**config.mk**
```make
export PLATFORM = ihp-sg13g2
export DESIGN_NAME = tree_walker
export DESIGN_NICKNAME = d
export VERILOG_FILES = /design/src/rtl/tree_walker.sv
export SDC_FILE = /design/constraint.sdc
export NUM_CORES = 2
export LEC_CHECK = 0
export ABC_CLOCK_PERIOD_IN_PS = 3000
export BUFFER_PORTS_ARGS = -buffer_cell sg13g2_buf_2
export CELL_PAD_IN_SITES_DETAIL_PLACEMENT = 0
export CELL_PAD_IN_SITES_GLOBAL_PLACEMENT = 2
export CORE_ASPECT_RATIO = 2
export CORE_UTILIZATION = 49
export DETAILED_ROUTE_END_ITERATION = 8
export GPL_ROUTABILITY_DRIVEN = 0
export PLACE_DENSITY = 0.92
export SETUP_SLACK_MARGIN = 0.05
export SYNTH_ARGS = -nofsm -noshare
export SYNTH_HDL_FRONTEND = slang
export SYNTH_SLANG_ARGS = --single-unit
```
**constraint.sdc**
```tcl
create_clock -name clk -period 3 [get_ports clk]
set_clock_uncertainty 0.1 [all_clocks]
set_input_delay 0.6 -clock clk [delete_from_list [all_inputs] [get_ports clk]]
set_output_delay 0.6 -clock clk [all_outputs]
set_load 0.01 [all_outputs]
```
**src/rtl/tree_walker.sv**
```systemverilog
// tree_walker: table-driven decision-tree classifier, one node per clock.
// Ports: in_* feature handshake, out_* result handshake, cfg_* node table
// write port, busy. Optional macro TREE_WALKER_STEP_LIMIT_EN adds a walk
// step limit (MAX_STEPS) that flags cyclic tables through out_err.
module tree_walker #(
  parameter int N_FEAT    = 51,
  parameter int N_NODES   = 64,
  parameter int CLASS_W   = 2,
  parameter int MAX_STEPS = 32,
  localparam int FW     = $clog2(N_FEAT),
  localparam int AW     = $clog2(N_NODES),
  localparam int NODE_W = 1 + FW + 2 * AW,
  localparam int SW     = $clog2(MAX_STEPS + 1)
) (
  input  logic              clk,
  input  logic              rst_n,
  input  logic              in_valid,
  output logic              in_ready,
  input  logic [N_FEAT-1:0] in_feat,
  output logic              out_valid,
  input  logic              out_ready,
  output logic [CLASS_W-1:0] out_class,
  output logic              out_err,
  output logic [SW-1:0]     out_steps,
  input  logic              cfg_we,
  input  logic [AW-1:0]     cfg_addr,
  input  logic [NODE_W-1:0] cfg_wdata,
  output logic              cfg_ready,
  output logic              busy
);

  typedef enum logic [1:0] {
    IDLE,
    WALK,
    DONE
  } state_t;

  localparam logic [NODE_W-1:0] LEAF0 =
    {1'b1, {(NODE_W-1){1'b0}}};

  state_t state_q, state_d;

  logic [NODE_W-1:0]  node_tbl [N_NODES];
  logic [N_FEAT-1:0]  feat_q;
  logic [AW-1:0]      ptr_q;
  logic [SW-1:0]      steps_q;
  logic [CLASS_W-1:0] cls_q;

  logic [NODE_W-1:0]  node;
  logic               is_leaf;
  logic [FW-1:0]      sel;
  logic [AW-1:0]      child_hi;
  logic [AW-1:0]      child_lo;
  logic [2**FW-1:0]   feat_pad;
  logic               fbit;
  logic [AW-1:0]      next_ptr;
  logic               limit_hit;

  assign node     = node_tbl[ptr_q];
  assign is_leaf  = node[NODE_W-1];
  assign sel      = node[NODE_W-2 -: FW];
  assign child_hi = node[2*AW-1 -: AW];
  assign child_lo = node[AW-1:0];

  // Selects past the top feature read as zero via the padding.
  always_comb begin
    feat_pad = '0;
    feat_pad[N_FEAT-1:0] = feat_q;
  end

  assign fbit     = feat_pad[sel];
  assign next_ptr = fbit ? child_hi : child_lo;

`ifdef TREE_WALKER_STEP_LIMIT_EN
  logic err_q;
  assign limit_hit = (steps_q == SW'(MAX_STEPS));
  assign out_err   = err_q;
`else
  assign limit_hit = 1'b0;
  assign out_err   = 1'b0;
`endif

  always_ff @(posedge clk or negedge rst_n) begin
    if (!rst_n) state_q <= IDLE;
    else        state_q <= state_d;
  end

  always_comb begin
    state_d   = state_q;
    in_ready  = 1'b0;
    cfg_ready = 1'b0;
    out_valid = 1'b0;
    unique case (state_q)
      IDLE: begin
        in_ready  = 1'b1;
        cfg_ready = 1'b1;
        if (in_valid) state_d = WALK;
      end
      WALK: begin
        if (is_leaf || limit_hit) state_d = DONE;
      end
      DONE: begin
        out_valid = 1'b1;
        if (out_ready) state_d = IDLE;
      end
      default: state_d = IDLE;
    endcase
  end

  assign busy      = (state_q != IDLE);
  assign out_class = cls_q;
  assign out_steps = steps_q;

  // Writes only land in IDLE, so a walk always sees a stable table.
  always_ff @(posedge clk or negedge rst_n) begin
    if (!rst_n) begin
      for (int i = 0; i < N_NODES; i++) node_tbl[i] <= LEAF0;
    end else if (cfg_we && state_q == IDLE) begin
      node_tbl[cfg_addr] <= cfg_wdata;
    end
  end

  always_ff @(posedge clk or negedge rst_n) begin
    if (!rst_n) begin
      feat_q  <= '0;
      ptr_q   <= '0;
      steps_q <= '0;
      cls_q   <= '0;
`ifdef TREE_WALKER_STEP_LIMIT_EN
      err_q   <= 1'b0;
`endif
    end else begin
      unique case (state_q)
        IDLE: begin
          if (in_valid) begin
            feat_q  <= in_feat;
            ptr_q   <= '0;
            steps_q <= '0;
            cls_q   <= '0;
`ifdef TREE_WALKER_STEP_LIMIT_EN
            err_q   <= 1'b0;
`endif
          end
        end
        WALK: begin
          if (is_leaf) begin
            cls_q <= child_lo[CLASS_W-1:0];
          end else if (limit_hit) begin
            cls_q <= '0;
`ifdef TREE_WALKER_STEP_LIMIT_EN
            err_q <= 1'b1;
`endif
          end else begin
            ptr_q   <= next_ptr;
            steps_q <= steps_q + SW'(1);
          end
        end
        default: ;
      endcase
    end
  end

endmodule

```
==> impl_metrics.env <==
export IMPL_outcome="finished, violations left"
export IMPL_violations="fanout limit"
export IMPL_ant_nets=0
export IMPL_h_tree_depth=5
export IMPL_required_ns=3.19
export IMPL_start_kind="flip-flop"
export IMPL_drv_fanout=2
export IMPL_totalWireLength_mm=235
export IMPL_setup_viol=0
export IMPL_synth_fp_nets=3822
export IMPL_hpwl_mm=180
export IMPL_post_route_cells_drive_above_1_share_pct=12.2
export IMPL_hp_class="reg2reg"
export IMPL_layout_commonest_cell="mux2_1"
export IMPL_worstMarginPinSlew_ns=0.601
export IMPL_avgSynthCellArea_um2=28.8
export IMPL_synthXorXnorAreaFrac_pct=0.0135
export IMPL_stdcell_area_mm2=0.122
export IMPL_port_buffers=92
export IMPL_slew_limit_headroom_pct=76.0
export IMPL_post_route_period_util_pct=96.9
export IMPL_cts_hold_buf=0
export IMPL_crit_chain="buf_16, buf_16, buf_16, mux2_1, a22oi_1, and2_1, a221oi_1, buf_2, a22oi_1, buf_8, mux4_1, mux2_1, mux2_1, a221oi_1, buf_4, buf_1, mux2_1, o21ai_1"
export IMPL_placed_area_mm2=0.112
export IMPL_crit_path_end_kind="flip-flop"
export IMPL_critPathKind="reg2reg"
export IMPL_die_w_um=367
export IMPL_crit_arrival_ns=3.10
export IMPL_cpMostUsedCell="mux2_1"
export IMPL_start_util_pct=49.2
export IMPL_power_leakage_nw=7070
export IMPL_synthMuxAreaShare_pct=34.9
export IMPL_die_h_um=698
export IMPL_layout_setup_ws_ns=0.0936
export IMPL_grt_max_degree=17
export IMPL_routedWlPerCell_um=52.0
export IMPL_drc=0
export IMPL_grt_pass1_vias=37300
export IMPL_grt_first_pass_wirelength_mm=335
export IMPL_netlist_instances=3741
export IMPL_clockBufferDepth=4
export IMPL_grt_util_metal4_pct=1.04
export IMPL_layout_cells_non_filler=4524
export IMPL_fmax_mhz=344
export IMPL_nFillCells=10300
export IMPL_pre_cts_slack_ns=-0.210
export IMPL_vias=36300
export IMPL_finalSetupTns_ns=0
export IMPL_grtUsagemetal2_pct=31.5
export IMPL_cp_max_fo=7
export IMPL_clk_latency_ns=0.43
export IMPL_ios=94
export IMPL_antenna_found_initial=12
export IMPL_clock_sinks=1283
export IMPL_ys_types=32
export IMPL_synth_seq_cells=1283
export IMPL_tritoncts="built"
export IMPL_clkTransAtPathRegs_ns=0.03
export IMPL_power_mw=48.8
export IMPL_core_mm2=0.219
export IMPL_synth_comb_area_leader="multiplexers"
export IMPL_drt_iter0_drc=2749
export IMPL_rsz0062_at_grt="true"
export IMPL_tap_cells=0
export IMPL_powerDensity_mw_per_mm2=400
export IMPL_syn_to_final_growth_pct=13.2
export IMPL_ys_seq_area_share_pct=58.3
export IMPL_holdWs_ns=0.183
export IMPL_busiest_layer="Metal2"
export IMPL_finalCriticalPeriod_ns=2.91
export IMPL_max_cap_violations=0
export IMPL_fin_util_pct=55.7
export IMPL_synth_compound_area_share_pct=0.957
export IMPL_cp_slowest_cell="dfrbpq_2"
export IMPL_ir_drop_mv=8.17
export IMPL_synth_area_mm2=0.108
export IMPL_root_buffer="buf_16"
export IMPL_die_area_mm2=0.256
export IMPL_dp_cells=4289
export IMPL_synthSimpleGateAreaFrac_pct=1.83
export IMPL_ff2ff_setup_slack_ns=0.09
export IMPL_finalHoldViolations=0
export IMPL_cts_buffers=210
export IMPL_vias_per_cell=8.02
export IMPL_rows=175
export IMPL_layout_common_cells="mux2_1 (1284), dfrbpq_1 (1278), buf_1 (662)"
export IMPL_grt_usage_pct=11.7
export IMPL_grt_use_metal3_pct=15.5
export IMPL_layout_nets=4604
export IMPL_grt_remaining_overflow=0
export IMPL_drv_slew=0
export IMPL_drtPass1Iterations=5
export IMPL_critPathMaxStageDelay_ns=0.25
export IMPL_ys_warn_count=1
==> cells in the mapped netlist <==
cell type / instances / share of area, %
mux2_2: 1 / 0.019
buf_16: 7 / 0.29
nand2b_1: 15 / 0.13
buf_8: 29 / 0.63
nor2b_1: 18 / 0.15
o21ai_1: 45 / 0.38
a21oi_1: 38 / 0.32
and3_1: 3 / 0.035
a21o_1: 6 / 0.071
tielo: 1 / 0.0067
a221oi_1: 5 / 0.067
inv_1: 29 / 0.15
dfrbpq_1: 1283 / 58
a22oi_1: 12 / 0.12
mux2_1: 1286 / 22
nor2_1: 85 / 0.57
nor3_1: 8 / 0.067
buf_1: 251 / 1.7
or2_1: 6 / 0.050
buf_2: 95 / 0.80
nand3_1: 17 / 0.14
or4_1: 1 / 0.013
and4_1: 2 / 0.027
xnor2_1: 1 / 0.013
mux4_1: 376 / 13
inv_2: 2 / 0.013
nand2_1: 72 / 0.48
nand4_1: 2 / 0.020
buf_4: 30 / 0.40
and2_1: 12 / 0.10
nor3_2: 1 / 0.015
nand3b_1: 2 / 0.024
==> cell type report <==
class,instances,area [um2],area share [%]
antenna,1,5.44,0.00446
tie,1,7.26,0.00594
sequential,1283,62900,51.5
timing repair buffer,982,8710,7.13
clock buffer,212,9620,7.87
inverter,31,176,0.144
multi-input combinational,2014,40700,33.4
==> what timing repair did <==
| item | 4_1_cts | 5_1_grt |
|---|---|---|
| setup endpoints to repair | 7 | 7 |
| pin swaps | 5 | 15 |
| setup buffers | 12 | 11 |
| resized for setup | 17 | 50 |
==> layer usage <==
metal,part of all wire [%],routed length [um]
Metal2,58,136000
Metal3,37,87800
Metal4,4.9,11400
Metal5,0.0068,16
==> report_power, final <==
part	switching, mW	internal (mW)
Clock	5.25	10.3
Sequential	1.12	27.2
Combinational	2.02	2.94
Total	8.39	40.4
==> registers in the layout (all words and copies together), names as in the netlist <==
signal	flops
out_class	2
out_steps	6
state_q	2
ptr_q	6
node_tbl	1216
feat_q	51
==> final timing paths <==
path,start,end,cells past startpoint
max,ptr_q[2],ptr_q[1],18
min,node_tbl[455],node_tbl[455],2
max reg2reg,ptr_q[2],ptr_q[1],18
min reg2reg,node_tbl[455],node_tbl[455],2
max in group asynchronous,rst_n,node_tbl[422],5
min in group asynchronous,rst_n,node_tbl[1157],2
==> kinds of logic (layout without fill, tap and decap cells) <==
kind of cell           count (synthesis)  after routing
AND/OR/NAND/NOR                      244            244
multiplexers                        1663           1663
AO/OA/AOI/OAI                        106            106
flip-flops                          1283           1283
other                                  1              2
buffers and inverters                443           1225
XOR/XNOR                               1              1
==> critical path: cells and delay by family (launching register included) <==
kind,cells,cell delay (ns)
buffers and inverters,7,0.81
muxes,5,0.77
AOI/OAI and AO/OA,5,0.71
DFF,1,0.25
and+or+nand+nor,1,0.13
No activity file was read; power rests on OpenSTA's default activity.
